$ cat config.mk
export PLATFORM = ihp-sg13g2
export DESIGN_NAME = ad9958_init_sequencer
export DESIGN_NICKNAME = d
export VERILOG_FILES = /design/src/rtl/ad9958_init_sequencer.sv
export SDC_FILE = /design/constraint.sdc
export NUM_CORES = 1
export LEC_CHECK = 0
export BUFFER_PORTS_ARGS = -buffer_cell sg13g2_buf_2
export CORE_ASPECT_RATIO = 0.5
export CORE_UTILIZATION = 50
export DETAILED_ROUTE_END_ITERATION = 6
export GPL_ROUTABILITY_DRIVEN = 1
export MAX_ROUTING_LAYER = Metal4
export PLACE_DENSITY = 0.7
export SKIP_CTS_REPAIR_TIMING = 1
export SLEW_MARGIN = 20
export SYNTH_ARGS = -nofsm -noshare
export SYNTH_HDL_FRONTEND = slang
export SYNTH_SLANG_ARGS = --single-unit
$ cat constraint.sdc
create_clock -name clk_i -period 4 [get_ports clk_i]
set_clock_uncertainty 0.15 [all_clocks]
set_input_delay 0.8 -clock clk_i [delete_from_list [all_inputs] [get_ports clk_i]]
set_output_delay 0.8 -clock clk_i [all_outputs]
set_load 0.1 [all_outputs]
$ cat src/rtl/ad9958_init_sequencer.sv
// ad9958_init_sequencer
// Power-up / reconfiguration sequencer for the AD9958 DDS.
// On an accepted start it pulses MASTER_RESET, waits, serially writes the
// configuration registers (CSR, FR1, ACR per channel) over 3-wire SPI, and
// finishes with an IO_UPDATE pulse followed by a one-cycle done.
//
// Ports:
//   clk_i               system clock
//   rst_i               asynchronous active-high reset
//   start_i             begin sequence (sampled only in IDLE)
//   vco_gain_i          FR1[23]
//   clock_multiplier_i  FR1[22:18]
//   dac_fscale_ch0_i    ACR[9:8] for channel 0
//   dac_fscale_ch1_i    ACR[9:8] for channel 1
//   busy_o              high while the sequence runs
//   done_o              one-cycle pulse at sequence end
//   dds_reset_o         MASTER_RESET, active high
//   spi_cs_n_o          chip select, active low
//   spi_sclk_o          serial clock, idle low
//   spi_sdio_o          serial data, MSB first
//   io_update_o         IO_UPDATE
module ad9958_init_sequencer #(
  parameter int CLK_DIV     = 4,
  parameter int RST_CYCLES  = 8,
  parameter int IOUP_CYCLES = 4
) (
  input  logic       clk_i,
  input  logic       rst_i,
  input  logic       start_i,
  input  logic       vco_gain_i,
  input  logic [4:0] clock_multiplier_i,
  input  logic [1:0] dac_fscale_ch0_i,
  input  logic [1:0] dac_fscale_ch1_i,
  output logic       busy_o,
  output logic       done_o,
  output logic       dds_reset_o,
  output logic       spi_cs_n_o,
  output logic       spi_sclk_o,
  output logic       spi_sdio_o,
  output logic       io_update_o
);

  typedef enum logic [3:0] {
    S_IDLE, S_DDS_RST, S_RST_WAIT, S_CS_SETUP, S_SHIFT_LO,
    S_SHIFT_HI, S_CS_HOLD, S_GAP, S_IOUP, S_DONE
  } state_t;

  localparam logic [2:0]  LAST_STEP = 3'd6;
  localparam logic [15:0] DIV_M1    = 16'(CLK_DIV - 1);
  localparam logic [15:0] RST_M1    = 16'(RST_CYCLES - 1);
  localparam logic [15:0] IOUP_M1   = 16'(IOUP_CYCLES - 1);

  // Left-justified frame (instruction byte + data) for a given step.
  function automatic logic [31:0] frame_word(input logic [2:0] step,
                                             input logic       vco,
                                             input logic [4:0] mult,
                                             input logic [1:0] fs0,
                                             input logic [1:0] fs1);
    logic [31:0] w;
    w = 32'h0000_0000;
    case (step)
      3'd0:    w = {8'h00, 8'hC2, 16'h0000};
      3'd1:    w = {8'h01, vco, mult, 2'b11, 16'h0000};
      3'd2:    w = {8'h00, 8'h42, 16'h0000};
      3'd3:    w = {8'h06, 14'h0000, fs0, 8'h00};
      3'd4:    w = {8'h00, 8'h82, 16'h0000};
      3'd5:    w = {8'h06, 14'h0000, fs1, 8'h00};
      3'd6:    w = {8'h00, 8'hC2, 16'h0000};
      default: w = 32'h0000_0000;
    endcase
    return w;
  endfunction

  // Frame length minus one: FR1/ACR are 32 bits, CSR is 16 bits.
  function automatic logic [5:0] frame_bits_m1(input logic [2:0] step);
    logic [5:0] n;
    case (step)
      3'd1, 3'd3, 3'd5: n = 6'd31;
      default:          n = 6'd15;
    endcase
    return n;
  endfunction

  state_t      state_q, state_d;
  logic [15:0] cnt_q, cnt_d;
  logic [5:0]  bit_q, bit_d;
  logic [2:0]  step_q, step_d;
  logic [31:0] shift_q, shift_d;
  logic        vco_q, vco_d;
  logic [4:0]  mult_q, mult_d;
  logic [1:0]  fs0_q, fs0_d;
  logic [1:0]  fs1_q, fs1_d;
  logic        busy_q, done_q, dds_reset_q, cs_n_q, sclk_q, sdio_q, io_update_q;

  // Next-state logic: every timed state reloads cnt with its length minus one.
  always_comb begin
    state_d = state_q;
    cnt_d   = cnt_q;
    bit_d   = bit_q;
    step_d  = step_q;
    shift_d = shift_q;
    vco_d   = vco_q;
    mult_d  = mult_q;
    fs0_d   = fs0_q;
    fs1_d   = fs1_q;
    case (state_q)
      S_IDLE: begin
        if (start_i) begin
          state_d = S_DDS_RST;
          cnt_d   = RST_M1;
          step_d  = 3'd0;
          vco_d   = vco_gain_i;
          mult_d  = clock_multiplier_i;
          fs0_d   = dac_fscale_ch0_i;
          fs1_d   = dac_fscale_ch1_i;
        end else begin
          state_d = S_IDLE;
        end
      end
      S_DDS_RST: begin
        if (cnt_q == 16'd0) begin
          state_d = S_RST_WAIT;
          cnt_d   = RST_M1;
        end else begin
          cnt_d = cnt_q - 16'd1;
        end
      end
      S_RST_WAIT: begin
        if (cnt_q == 16'd0) begin
          state_d = S_CS_SETUP;
          cnt_d   = DIV_M1;
          shift_d = frame_word(step_q, vco_q, mult_q, fs0_q, fs1_q);
          bit_d   = frame_bits_m1(step_q);
        end else begin
          cnt_d = cnt_q - 16'd1;
        end
      end
      S_CS_SETUP: begin
        if (cnt_q == 16'd0) begin
          state_d = S_SHIFT_LO;
          cnt_d   = DIV_M1;
        end else begin
          cnt_d = cnt_q - 16'd1;
        end
      end
      S_SHIFT_LO: begin
        if (cnt_q == 16'd0) begin
          state_d = S_SHIFT_HI;
          cnt_d   = DIV_M1;
        end else begin
          cnt_d = cnt_q - 16'd1;
        end
      end
      S_SHIFT_HI: begin
        if (cnt_q == 16'd0) begin
          // Shift on leaving the high half so sdio is stable across the rising edge.
          shift_d = {shift_q[30:0], 1'b0};
          cnt_d   = DIV_M1;
          if (bit_q == 6'd0) begin
            state_d = S_CS_HOLD;
          end else begin
            bit_d   = bit_q - 6'd1;
            state_d = S_SHIFT_LO;
          end
        end else begin
          cnt_d = cnt_q - 16'd1;
        end
      end
      S_CS_HOLD: begin
        if (cnt_q == 16'd0) begin
          state_d = S_GAP;
          cnt_d   = DIV_M1;
        end else begin
          cnt_d = cnt_q - 16'd1;
        end
      end
      S_GAP: begin
        if (cnt_q == 16'd0) begin
          if (step_q == LAST_STEP) begin
            state_d = S_IOUP;
            cnt_d   = IOUP_M1;
          end else begin
            state_d = S_CS_SETUP;
            cnt_d   = DIV_M1;
            step_d  = step_q + 3'd1;
            shift_d = frame_word(step_q + 3'd1, vco_q, mult_q, fs0_q, fs1_q);
            bit_d   = frame_bits_m1(step_q + 3'd1);
          end
        end else begin
          cnt_d = cnt_q - 16'd1;
        end
      end
      S_IOUP: begin
        if (cnt_q == 16'd0) begin
          state_d = S_DONE;
        end else begin
          cnt_d = cnt_q - 16'd1;
        end
      end
      S_DONE: begin
        state_d = S_IDLE;
        step_d  = 3'd0;
      end
      default: begin
        state_d = S_IDLE;
        step_d  = 3'd0;
      end
    endcase
  end

  // State, datapath and registered outputs (outputs decode the next state so they align with it).
  always_ff @(posedge clk_i or posedge rst_i) begin
    if (rst_i) begin
      state_q     <= S_IDLE;
      cnt_q       <= 16'd0;
      bit_q       <= 6'd0;
      step_q      <= 3'd0;
      shift_q     <= 32'h0000_0000;
      vco_q       <= 1'b0;
      mult_q      <= 5'd0;
      fs0_q       <= 2'b00;
      fs1_q       <= 2'b00;
      busy_q      <= 1'b0;
      done_q      <= 1'b0;
      dds_reset_q <= 1'b0;
      cs_n_q      <= 1'b1;
      sclk_q      <= 1'b0;
      sdio_q      <= 1'b0;
      io_update_q <= 1'b0;
    end else begin
      state_q     <= state_d;
      cnt_q       <= cnt_d;
      bit_q       <= bit_d;
      step_q      <= step_d;
      shift_q     <= shift_d;
      vco_q       <= vco_d;
      mult_q      <= mult_d;
      fs0_q       <= fs0_d;
      fs1_q       <= fs1_d;
      busy_q      <= (state_d != S_IDLE) && (state_d != S_DONE);
      done_q      <= (state_d == S_DONE);
      dds_reset_q <= (state_d == S_DDS_RST);
      cs_n_q      <= !((state_d == S_CS_SETUP) || (state_d == S_SHIFT_LO) ||
                       (state_d == S_SHIFT_HI) || (state_d == S_CS_HOLD));
      sclk_q      <= (state_d == S_SHIFT_HI);
      sdio_q      <= shift_d[31];
      io_update_q <= (state_d == S_IOUP);
    end
  end

  assign busy_o      = busy_q;
  assign done_o      = done_q;
  assign dds_reset_o = dds_reset_q;
  assign spi_cs_n_o  = cs_n_q;
  assign spi_sclk_o  = sclk_q;
  assign spi_sdio_o  = sdio_q;
  assign io_update_o = io_update_q;

endmodule

# After elaboration in Yosys (flattened, before gate mapping)
# Index checks and enable logic that the tools add are counted.
# word_totals
wordCells	115
in_bits	13
ff_bits	77
# op_classes
n_addsub	3
bitwise_logic	1
eq_ne	35
n_mux	36
reduce_logical	24
# ops
operator	count
$pmux 27 s6	2
$mux 32	4
$pmux 32 s3	1
$mux 16	4
$pmux 16 s4	1
$mux 4	9
$pmux 4 s9	1
$mux 6	5
$eq 4x3->1 const B	7
$eq 3x3->1 const B	6
$pmux 6 s3	1
$logic_not 16->1	1
$sub 16x1->16 const B	1
$ne 2x2->1 const B	7
$eq 3x2->1 const B	4
$eq 4x2->1 const B	3
$eq 4x4->1 const B	3
$mux 5	2
$mux 3	3
$pmux 3 s3	1
$eq 4x1->1 const B	2
$reduce_bool 4->1	2
$reduce_or 7->1	1
$eq 3x1->1 const B	2
21 further kinds	26

# Longest topological paths before layout
# Gate-level depths: netlist of the first run.
# depth
depth_word	9
depth_mapped	10

# Worst setup path before layout of the first run
# No wires, ideal clock.
# synth_timing
kind	reg2reg
start	register cnt_q[0]
end	register bit_q[4]
path_slack_ps	2334
arrival_time_ps	1388
path_stages_with_launch	10
setup_time_ps	128
path_buffers	3
cell_sequence	dfrbpq_1 or4_1 nor4_2 nand3_1 buf_4 or3_1 buf_4 buf_8 or2_1 a22oi_1
# synth_via
elab_chain_cells	3
# synth_rtl
element	line	rtl
start, declared	85	logic [15:0] cnt_q, cnt_d;
start signal, assigned	232	cnt_q <= cnt_d;
$logic_not 16->1 *	129, 155, 178	
$ne 2x2->1 (no line)	n/a	
$reduce_and 6->1 (no line) *	n/a	
end signal, assigned	233	bit_q <= bit_d;
end, declared	86	logic [5:0] bit_q, bit_d;
# Every way passes the cells marked *; elsewhere a longest branch is shown, timed or not.
# A chain may end at the register's enable or synchronous reset.

# Worst setup path in the final report of the first run
# layout_timing
start	register cnt_q[0]
end	register shift_q[18]
# layout_via
elab_chain_cells	3
# layout_rtl
element	line	rtl
$logic_not 16->1 *	129, 155, 178	
$ne 2x2->1 (no line)	n/a	
$reduce_and 5->1 (no line) *	n/a	
end signal, assigned	235	shift_q <= shift_d;
end, declared	88	logic [31:0] shift_q, shift_d;
# Marks and branches as above.

==> results.py, run 1 <==
metrics = {
    "timing": {
        "tightestPinTransition_ns": 0.425,
        "fmax_mhz": 492,
        "min_period_over_period": 0.508,
        "max-slew-margin-rel": 0.831,
        "hold_ws_ns": 0.127,
        "fin_crit_ns": 2.03,
        "hold_violations": 0,
        "drv_slew": 0,
        "rsz0062_at_grt": "no",
        "finalSetupTns_ns": 0,
        "drv_fanout": 1,
        "setup_viol": 0,
    },
    "die": {
        "ios": 20,
        "die_y_um": 115,
        "start_util": 0.532,
        "rows": 20,
        "fp.dieW_um": 195,
        "die_area_sq_mm": 0.0224,
        "n_tap_cell": 0,
        "coreArea_sq_mm": 0.0120,
    },
    "pwr": {
        "p_leak_nw": 336,
        "power.density_mw_per_mm2": 342,
        "ir_drop_v": 0.00557,
    },
    "global_route": {
        "grtUsagemetal2": 0.183,
        "grt_pass1_vias": 3017,
        "grt_usage": 0.0964,
        "antenna_found_initial": 0,
        "metal4_usage": 0,
        "grt_util_metal3": 0.104,
        "grt_overflow_total": 0,
        "grt_max_degree": 17,
        "grt_pass1_wl_um": 17800,
        "busiest_layer": "Metal2",
    },
    "worst_setup_path": {
        "r2r-start": "cnt_q[0]$_DFFE_PP0P_",
        "r2r_cells": 8,
        "crit_path_frequent_cell": "buf_1",
        "start_kind": "flip-flop",
        "required_ns": 4.01,
        "crit_type": "reg -> reg",
        "setup.worst_path.end_class": "flip-flop",
        "crit_start": "cnt_q[0]$_DFFE_PP0P_",
        "worstSetupPathDepth": 8,
        "path_max_fanout": 8,
        "crit_arrival_ns": 2.04,
        "worstPathCellList": "or4_1 -> nor4_2 -> nand3_1 -> or3_1 -> buf_1 -> buf_1 -> buf_1 -> o21ai_1",
        "cpPeakStageDelay_ns": 0.29,
        "slowest_stage": "or4_1",
        "path_buf_inv": 3,
        "path_delay_family": "simple AND/OR/NAND/NOR gates",
    },
    "synthesis": {
        "yosysSeqAreaShare": 0.528,
        "syn-num-nets": 396,
        "yosys_warnings": 1,
        "avgSynthCellArea_sq_um": 16.7,
        "synth_area_sq_mm": 0.00641,
        "ys_ff_latch": 69,
        "ys_types": 31,
        "netlist_instances": 383,
    },
    "final_layout": {
        "num_antenna_cells": 0,
        "drive_gt1_frac": 0.0893,
        "layout.nets": 452,
        "syn_to_final_growth_pct": 15.9,
        "stdcell_count": 448,
    },
    "worst_hold_path": {
        "hold_depth": 2,
        "hp-class": "reg -> reg",
        "hold_start": "cnt_q[15]$_DFFE_PP0P_",
    },
    "routing": {
        "wirelength_um": 10600,
        "dr.pass1.iters": 4,
        "wl_per_cell_um": 23.6,
        "vias_per_cell": 6.52,
        "drc_errors": 0,
        "antenna_left": 0,
        "drtIter0Drc": 196,
        "num_vias": 2921,
    },
    "placed_design": {
        "io_buffers": 19,
        "dp.cells": 420,
        "gp_congestion": 0.557,
        "dp_hpwl_um": 7790,
    },
    "status": {
        "violations": "fanout limit",
        "outcome": "complete, but fails checks",
    },
    "run": {
        "cap_violations": 0,
    },
    "cts": {
        "cts-root-buf": "buf_8",
        "cts_sinks": 69,
        "h-tree-depth": 4,
        "tritoncts": "done",
        "cts.clk_slew.worst_paths_ns": 0.03,
        "cts_buffers": 17,
        "cts_buffer_depth": 2,
        "insertion_delay_ns": 0.29,
    },
}
## flip-flops by register name, indices dropped and copies added, names as in the netlist, 2 cells and up
signal / count
fs0_q: 2
fs1_q: 2
shift_q: 24
step_q: 3
bit_q: 6
mult_q: 5
cnt_q: 16
state_q: 4
## where the power goes
group	switching (W)	internal [W]
Sequential	0.0000726	0.00115
Combinational	0.000275	0.000193
Clock	0.000245	0.000605
Total	0.000592	0.00195
## cells in the final DEF, fill, tap and decap left out, drive strengths merged, types with 3 or more instances in the layout
cell     n
a221oi   4
a21oi   25
a22oi   11
nor3    15
nor2    23
nand2b   6
and2    14
mux2    16
a21o     8
dfrbpq  69
nand3    3
nand2   54
or2      9
nand3b   5
o21ai   59
inv     27
nor2b   10
nor4     9
buf     74
## area by class of cell
cell class,count,area [sq um]
repair buffers,57,448
clock buffers,17,749
clock inverters,11,59.9
fillers,620,4620
inverters,16,87.1
multi-input cells,278,2700
flip-flops and latches,69,3380
## cell families (layout without fill, tap and decap cells)
| kind of cell | after synthesis | after routing | synth area share |
|---|---|---|---|
| simple gates | 154 | 154 | 0.210 |
| compound gates | 107 | 107 | 0.163 |
| flops | 69 | 69 | 0.528 |
| buf+inv | 36 | 101 | 0.0513 |
| mux | 16 | 16 | 0.0453 |
| xor+xnor | 1 | 1 | 0.00227 |
## layer usage
layer   part of all wire  wire (um)
Metal3              0.43       4490
Metal5                 0          0
Metal4             0.027        284
Metal2              0.55       5790
## worst paths after layout
check | endpoint | slack (ns)
min in group asynchronous | cnt_q[1]$_DFFE_PP0P_ | 0.65
worst min-delay path | cnt_q[15]$_DFFE_PP0P_ | 0.13
max in group asynchronous | bit_q[2]$_DFFE_PP0P_ | 2.32
worst max-delay path | shift_q[18]$_DFFE_PP0P_ | 1.97
worst min register to register | cnt_q[15]$_DFFE_PP0P_ | 0.13
worst max register to register | shift_q[18]$_DFFE_PP0P_ | 1.97
## worst reg2reg max path, stage delays in order (launching register included)
cell      delay, ns
dfrbpq_1       0.22
or4_1          0.29
nor4_2         0.12
nand3_1        0.25
or3_1          0.26
buf_1          0.16
buf_1          0.16
buf_1          0.17
o21ai_1        0.13
## through the flow
stage	utilization	setup WS (ns)	power [W]	instance area, sq um
2_1_floorplan	-	1.64	0.00158	6410
3_3_place_gp	0.549	2.04	0.00167	6610
3_5_place_dp	0.549	2.00	0.00169	6610
4_1_cts	0.616	2.00	0.00255	7420
5_1_grt	0.616	1.80	0.00265	7420
6_report	0.616	1.97	0.00254	7420
## synthesized netlist by cell type
| cell | count | area [sq um] |
|---|---|---|
| a21o_1 | 8 | 102 |
| a21oi_1 | 24 | 218 |
| a21oi_2 | 1 | 14.5 |
| a221oi_1 | 4 | 58.1 |
| a22oi_1 | 11 | 119 |
| and2_1 | 14 | 127 |
| and3_1 | 1 | 12.7 |
| and4_1 | 1 | 14.5 |
| buf_1 | 9 | 65.3 |
| buf_2 | 2 | 18.1 |
| buf_4 | 6 | 87.1 |
| buf_8 | 3 | 70.8 |
| dfrbpq_1 | 69 | 3380 |
| inv_1 | 16 | 87.1 |
| mux2_1 | 16 | 290 |
| nand2_1 | 54 | 392 |
| nand2b_1 | 6 | 54.4 |
| nand3_1 | 3 | 27.2 |
| nand3b_1 | 5 | 63.5 |
| nand4_1 | 1 | 10.9 |
| nor2_1 | 23 | 167 |
| nor2b_1 | 10 | 90.7 |
| nor3_1 | 14 | 127 |
| nor3_2 | 1 | 16.3 |
| nor4_1 | 7 | 76.2 |
| nor4_2 | 2 | 43.5 |
| o21ai_1 | 59 | 535 |
| or2_1 | 9 | 81.6 |
| or3_1 | 1 | 12.7 |
| or4_1 | 2 | 29.0 |
| xnor2_1 | 1 | 14.5 |
(Power assumes the default switching activity.)
==> run 2, diff against run 1 <==
==> constraint.sdc (replaced) <==
create_clock -name clk_i -period 1.95 [get_ports clk_i]
set_clock_uncertainty 0.15 [all_clocks]
set_input_delay 0.39 -clock clk_i [delete_from_list [all_inputs] [get_ports clk_i]]
set_output_delay 0.39 -clock clk_i [all_outputs]
set_load 0.1 [all_outputs]
==> run 2 against run 1 <==
Effect of this change:
- the flow still finishes with violations (fanout limit)
- register-to-register slack got worse by 1.8 ns
- via count increased by 1.4%
- worst setup slack got worse by 1.8 ns
- critical path depth increased by 1
- die area unchanged
- non-clock buffer count increased by 9
- worst hold slack got worse by 0.0030 ns
- largest power group unchanged
==> results.py, run 2 (synthesis gave the netlist of run 1 again) <==
metrics = {
    "worst_setup_path": {
        "crit_start": "cnt_q[0]$_DFFE_PP0P_",
        "r2r-start": "cnt_q[0]$_DFFE_PP0P_",
        "crit_arrival_ns": 1.86,
        "required_ns": 1.97,
        "crit_type": "reg -> reg",
        "setup.worst_path.end_class": "flip-flop",
        "start_kind": "flip-flop",
        "path_max_fanout": 8,
    },
    "die": {
        "die_area_sq_mm": 0.0224,
        "rows": 20,
        "die_y_um": 115,
        "fp.dieW_um": 195,
        "start_util": 0.532,
        "ios": 20,
        "coreArea_sq_mm": 0.0120,
        "n_tap_cell": 0,
    },
    "worst_hold_path": {
        "hp-class": "reg -> reg",
        "hold_start": "cnt_q[15]$_DFFE_PP0P_",
    },
    "final_layout": {
        "layout.nets": 461,
        "stdcell_count": 457,
        "final_common_cell": "dfrbpq_1",
        "largest_reg_flops": 24,
        "mostFrequentLayoutCells": "dfrbpq_1, o21ai_1, nand2_1, buf_1, inv_1",
        "top_regs": "shift_q x24, cnt_q x16, bit_q x6",
        "num_antenna_cells": 0,
        "drive_gt1_frac": 0.0919,
        "syn_to_final_growth_pct": 16.9,
        "regMostFlops": "shift_q",
    },
    "placed_design": {
        "io_buffers": 19,
        "dp.cells": 428,
        "dp_hpwl_um": 7770,
        "gp_congestion": 0.576,
        "pre_cts_ws_ns": 0.144,
    },
    "routing": {
        "antenna_left": 0,
        "num_vias": 2962,
        "routed.top_layer": "Metal4",
        "wl_per_cell_um": 23.1,
        "dr.pass1.iters": 4,
        "drtIter0Drc": 160,
        "vias_per_cell": 6.48,
        "wirelength_um": 10500,
        "drt-metal2-wl_um": 5560,
        "wl_metal3_um": 4720,
        "wl_metal4_um": 260,
        "drc_errors": 0,
    },
    "run": {
        "cap_violations": 0,
    },
    "global_route": {
        "grt_pass1_wl_um": 17600,
        "grt_usage": 0.0952,
        "antenna_found_initial": 0,
        "grt_overflow_total": 0,
        "grt_max_degree": 17,
        "grt_pass1_vias": 3053,
    },
    "timing": {
        "fin_crit_ns": 1.83,
        "fmax_mhz": 546,
        "drv_fanout": 1,
        "drv_slew": 0,
        "rsz0062_at_grt": "yes",
        "setup_viol": 0,
        "hold_violations": 0,
        "final.setup.worst_slack_ns": 0.117,
        "max-slew-margin-rel": 0.825,
        "min_period_over_period": 0.940,
        "tightestPinTransition_ns": 0.440,
    },
    "pwr": {
        "p_switching_w": 0.00122,
        "p_leak_nw": 332,
        "intPower_w": 0.00400,
        "power.density_mw_per_mm2": 697,
        "seq_power_share": 0.481,
        "power_frac_comb": 0.182,
        "power.share.switching": 0.234,
        "ir_drop_v": 0.0123,
        "p_clk_frac": 0.337,
    },
    "cts": {
        "cts-root-buf": "buf_8",
        "h-tree-depth": 4,
        "cts.clk_slew.worst_paths_ns": 0.03,
        "insertion_delay_ns": 0.29,
        "cts_sinks": 69,
        "cts_buffers": 17,
        "cts_buffer_depth": 2,
        "tritoncts": "done",
    },
    "status": {
        "violations": "fanout limit",
        "outcome": "complete, but fails checks",
    },
}
==> run 2: final timing paths <==
| check | end | slack (ns) | cells after the start |
|---|---|---|---|
| max in group asynchronous | cnt_q[9]$_DFFE_PP0P_ | 0.89 | 4 |
| worst min register to register | cnt_q[15]$_DFFE_PP0P_ | 0.12 | 2 |
| worst min-delay path | cnt_q[15]$_DFFE_PP0P_ | 0.12 | 2 |
| min in group asynchronous | shift_q[8]$_DFFE_PP0P_ | 0.22 | 2 |
| worst max-delay path | shift_q[23]$_DFFE_PP0P_ | 0.12 | 9 |
| worst max register to register | shift_q[23]$_DFFE_PP0P_ | 0.12 | 9 |
==> run 2: metal layers <==
| metal | track usage | vias up |
|---|---|---|
| Metal3 | 0.109 | 58 |
| Metal4 | 0.00191 | 0 |
| Metal2 | 0.169 | 1378 |
| Metal5 | - | - |
| Metal1 | - | 1526 |
==> run 2: final cells by class <==
class | count | area (sq um)
fill | 617 | 4560
sequential | 69 | 3380
multi-input combinational | 278 | 2700
clock buffer | 17 | 749
timing repair buffer | 66 | 515
inverter | 16 | 88.9
clock inverter | 11 | 59.9
==> run 2: critical path: stages, from the launching register on <==
cell and delay [ns]:
dfrbpq_1 0.22, or4_1 0.29, nor4_2 0.17, nand3_1 0.14, buf_1 0.11, or3_1 0.20
buf_1 0.16, buf_1 0.16, nand2_1 0.07, o21ai_1 0.04
==> run 2: metrics by stage <==
step	area (sq um)	util	hold WS [ns]	power [W]	TNS [ns]
after global routing	7490	0.622	0.110	0.00545	-0.0386
after global placement	6670	0.554	0.121	0.00342	0
after CTS	7480	0.621	0.111	0.00524	0
final	7490	0.622	0.124	0.00522	0
after floorplan	6410	-	0.0986	0.00324	0
after detailed placement	6670	0.554	0.122	0.00346	0
==> run 2: power by group through the flow <==
stage,combinational [W],sequential (W),clock [W]
global placement,0.000904,0.00252,0
CTS,0.000940,0.00251,0.00178
global route,0.00105,0.00255,0.00185
finish,0.000951,0.00252,0.00176
detailed placement,0.000929,0.00253,0
floorplan,0.000707,0.00253,0
==> run 3, diff against run 2 <==
--- a/config.mk
+++ b/config.mk
@@ -6,7 +6,6 @@
 export NUM_CORES = 1
 export LEC_CHECK = 0
 export BUFFER_PORTS_ARGS = -buffer_cell sg13g2_buf_2
-export CORE_ASPECT_RATIO = 0.5
 export CORE_UTILIZATION = 50
 export DETAILED_ROUTE_END_ITERATION = 6
 export GPL_ROUTABILITY_DRIVEN = 1
==> run 3 against run 2 <==
Effect of this change:
- the run still ends with fanout limit unresolved
- utilization decreased by 4.3 points
- design area down 4.5%
- sequential power about the same
- maximum frequency is essentially flat
- combinational power about the same
- global-route usage fell by 0.34 points
- sequential share of layout area up 2.1 points
- via count fell by 2.2%
- clock-buffer cell count stayed put
- final cell count unchanged
- register-to-register slack about the same
- first-iteration DRC count decreased by 15%
- critical path type unchanged
- critical endpoint is now cnt_q[8]$_DFFE_PP0P_
- largest cell class unchanged
==> results.py, run 3 (synthesis gave the netlist of run 1 again) <==
metrics = {
    "cts": {
        "cts_buffers": 17,
        "insertion_delay_ns": 0.33,
        "cts_sinks": 69,
        "cts.clk_slew.worst_paths_ns": 0.03,
        "cts_buffer_depth": 2,
        "tritoncts": "done",
        "cts-root-buf": "buf_4",
        "h-tree-depth": 4,
    },
    "global_route": {
        "antenna_found_initial": 0,
        "grt_pass1_vias": 2934,
        "grt_pass1_wl_um": 16800,
        "grt_usage": 0.0918,
        "grt_overflow_total": 0,
        "grt_max_degree": 17,
    },
    "pwr": {
        "ir_drop_v": 0.00713,
        "p_leak_nw": 363,
        "total_power_w": 0.00448,
        "power.density_mw_per_mm2": 627,
    },
    "die": {
        "die_y_um": 148,
        "coreArea_sq_mm": 0.0124,
        "n_tap_cell": 0,
        "die_area_sq_mm": 0.0220,
        "ios": 20,
        "rows": 29,
        "start_util": 0.518,
        "fp.dieW_um": 148,
    },
    "routing": {
        "num_vias": 2897,
        "wl_metal4_um": 207,
        "drc_errors": 0,
        "drtIter0Drc": 136,
        "antenna_left": 0,
        "wl_metal3_um": 4840,
        "wirelength_um": 10000,
        "dr.pass1.iters": 4,
        "wl_per_cell_um": 21.9,
        "vias_per_cell": 6.34,
        "drt-metal2-wl_um": 4960,
    },
    "worst_setup_path": {
        "start_kind": "flip-flop",
        "required_ns": 2.01,
        "crit_arrival_ns": 1.90,
        "path_buf_inv": 2,
        "path_delay_family": "simple AND/OR/NAND/NOR gates",
        "worstPathCellList": "or4_1 -> nor4_2 -> buf_1 -> and3_1 -> o21ai_1 -> buf_2 -> o21ai_1 -> a21o_1",
        "path_max_fanout": 8,
        "crit_path_frequent_cell": "o21ai_1",
        "slowest_stage": "or4_1",
        "cpPeakStageDelay_ns": 0.29,
        "setup.worst_path.end_class": "flip-flop",
        "crit_type": "reg -> reg",
    },
    "final_layout": {
        "layout.nets": 461,
        "syn_to_final_growth_pct": 11.6,
        "mostFrequentLayoutCells": "dfrbpq_1, o21ai_1, nand2_1, buf_1, inv_1",
        "top_regs": "shift_q x24, cnt_q x16, bit_q x6",
        "num-fill-cells": 674,
        "drive_gt1_frac": 0.103,
        "largest_reg_flops": 24,
        "stdcell_count": 457,
        "num_antenna_cells": 0,
        "regMostFlops": "shift_q",
        "final_common_cell": "dfrbpq_1",
        "final_util": 0.578,
    },
    "placed_design": {
        "io_buffers": 19,
        "dp.cells": 428,
        "dp_hpwl_um": 7450,
        "gp_congestion": 0.580,
    },
    "timing": {
        "drv_fanout": 1,
        "fin_crit_ns": 1.83,
        "drv_slew": 0,
        "hold_violations": 0,
        "fmax_mhz": 546,
        "max-slew-margin-rel": 0.861,
        "rsz0062_at_grt": "no",
        "setup_viol": 0,
        "finalSetupTns_ns": 0,
        "min_period_over_period": 0.940,
        "hold_ws_ns": 0.0989,
        "tightestPinTransition_ns": 0.347,
    },
    "status": {
        "outcome": "complete, but fails checks",
        "violations": "fanout limit",
    },
    "run": {
        "cap_violations": 0,
    },
    "worst_hold_path": {
        "hp-class": "in -> reg",
    },
}
==> run 3: cell types whose count changed in the layout (fill, tap and decap cells not counted) <==
cell / previous run / this run
buf_16: 16 / 0
buf_2: 20 / 23
buf_8: 1 / 16
a21oi_2: 1 / 2
a21oi_1: 24 / 23
buf_1: 46 / 42
buf_4: 0 / 2
==> run 3: report_power, final <==
group,internal [W],switching (W)
clock network,0.000634,0.000386
logic,0.000408,0.000544
registers,0.00236,0.000154
==> run 3: path summary, 6_finish.rpt <==
check	endpoint	startpoint	cells past startpoint	slack, ns
max in group asynchronous	shift_q[31]$_DFFE_PP0P_	rst_i	4	0.95
worst max register to register	cnt_q[8]$_DFFE_PP0P_	cnt_q[0]$_DFFE_PP0P_	8	0.12
worst min register to register	cnt_q[15]$_DFFE_PP0P_	cnt_q[15]$_DFFE_PP0P_	2	0.13
worst min-delay path	fs1_q[1]$_DFFE_PP0P_	dac_fscale_ch1_i[1]	2	0.1
min in group asynchronous	mult_q[1]$_DFFE_PP0P_	rst_i	2	0.17
worst max-delay path	cnt_q[8]$_DFFE_PP0P_	cnt_q[0]$_DFFE_PP0P_	8	0.12
==> run 3: final cells by class <==
type | instances | area [sq um] | area share
Sequential cell | 69 | 3380 | 0.473
Multi-Input combinational cell | 278 | 2700 | 0.378
Timing Repair Buffer | 66 | 528 | 0.0738
Clock buffer | 17 | 392 | 0.0548
Inverter | 16 | 88.9 | 0.0124
Clock inverter | 11 | 59.9 | 0.00837
==> run 3: metrics by stage <==
| step | worst slack, ns | instance area (sq um) |
|---|---|---|
| floorplan | 0.284 | 6410 |
| global placement | 0.249 | 6690 |
| detailed placement | 0.187 | 6690 |
| CTS | 0.161 | 7140 |
| global route | 0.0125 | 7150 |
| finish | 0.117 | 7150 |
==> run 3: routing by layer <==
layer	vias up	GRT usage	share of wire
Metal5	-	-	0
Metal4	0	0	0.021
Metal3	52	0.115	0.48
Metal2	1317	0.154	0.50
Metal1	1528	-	-
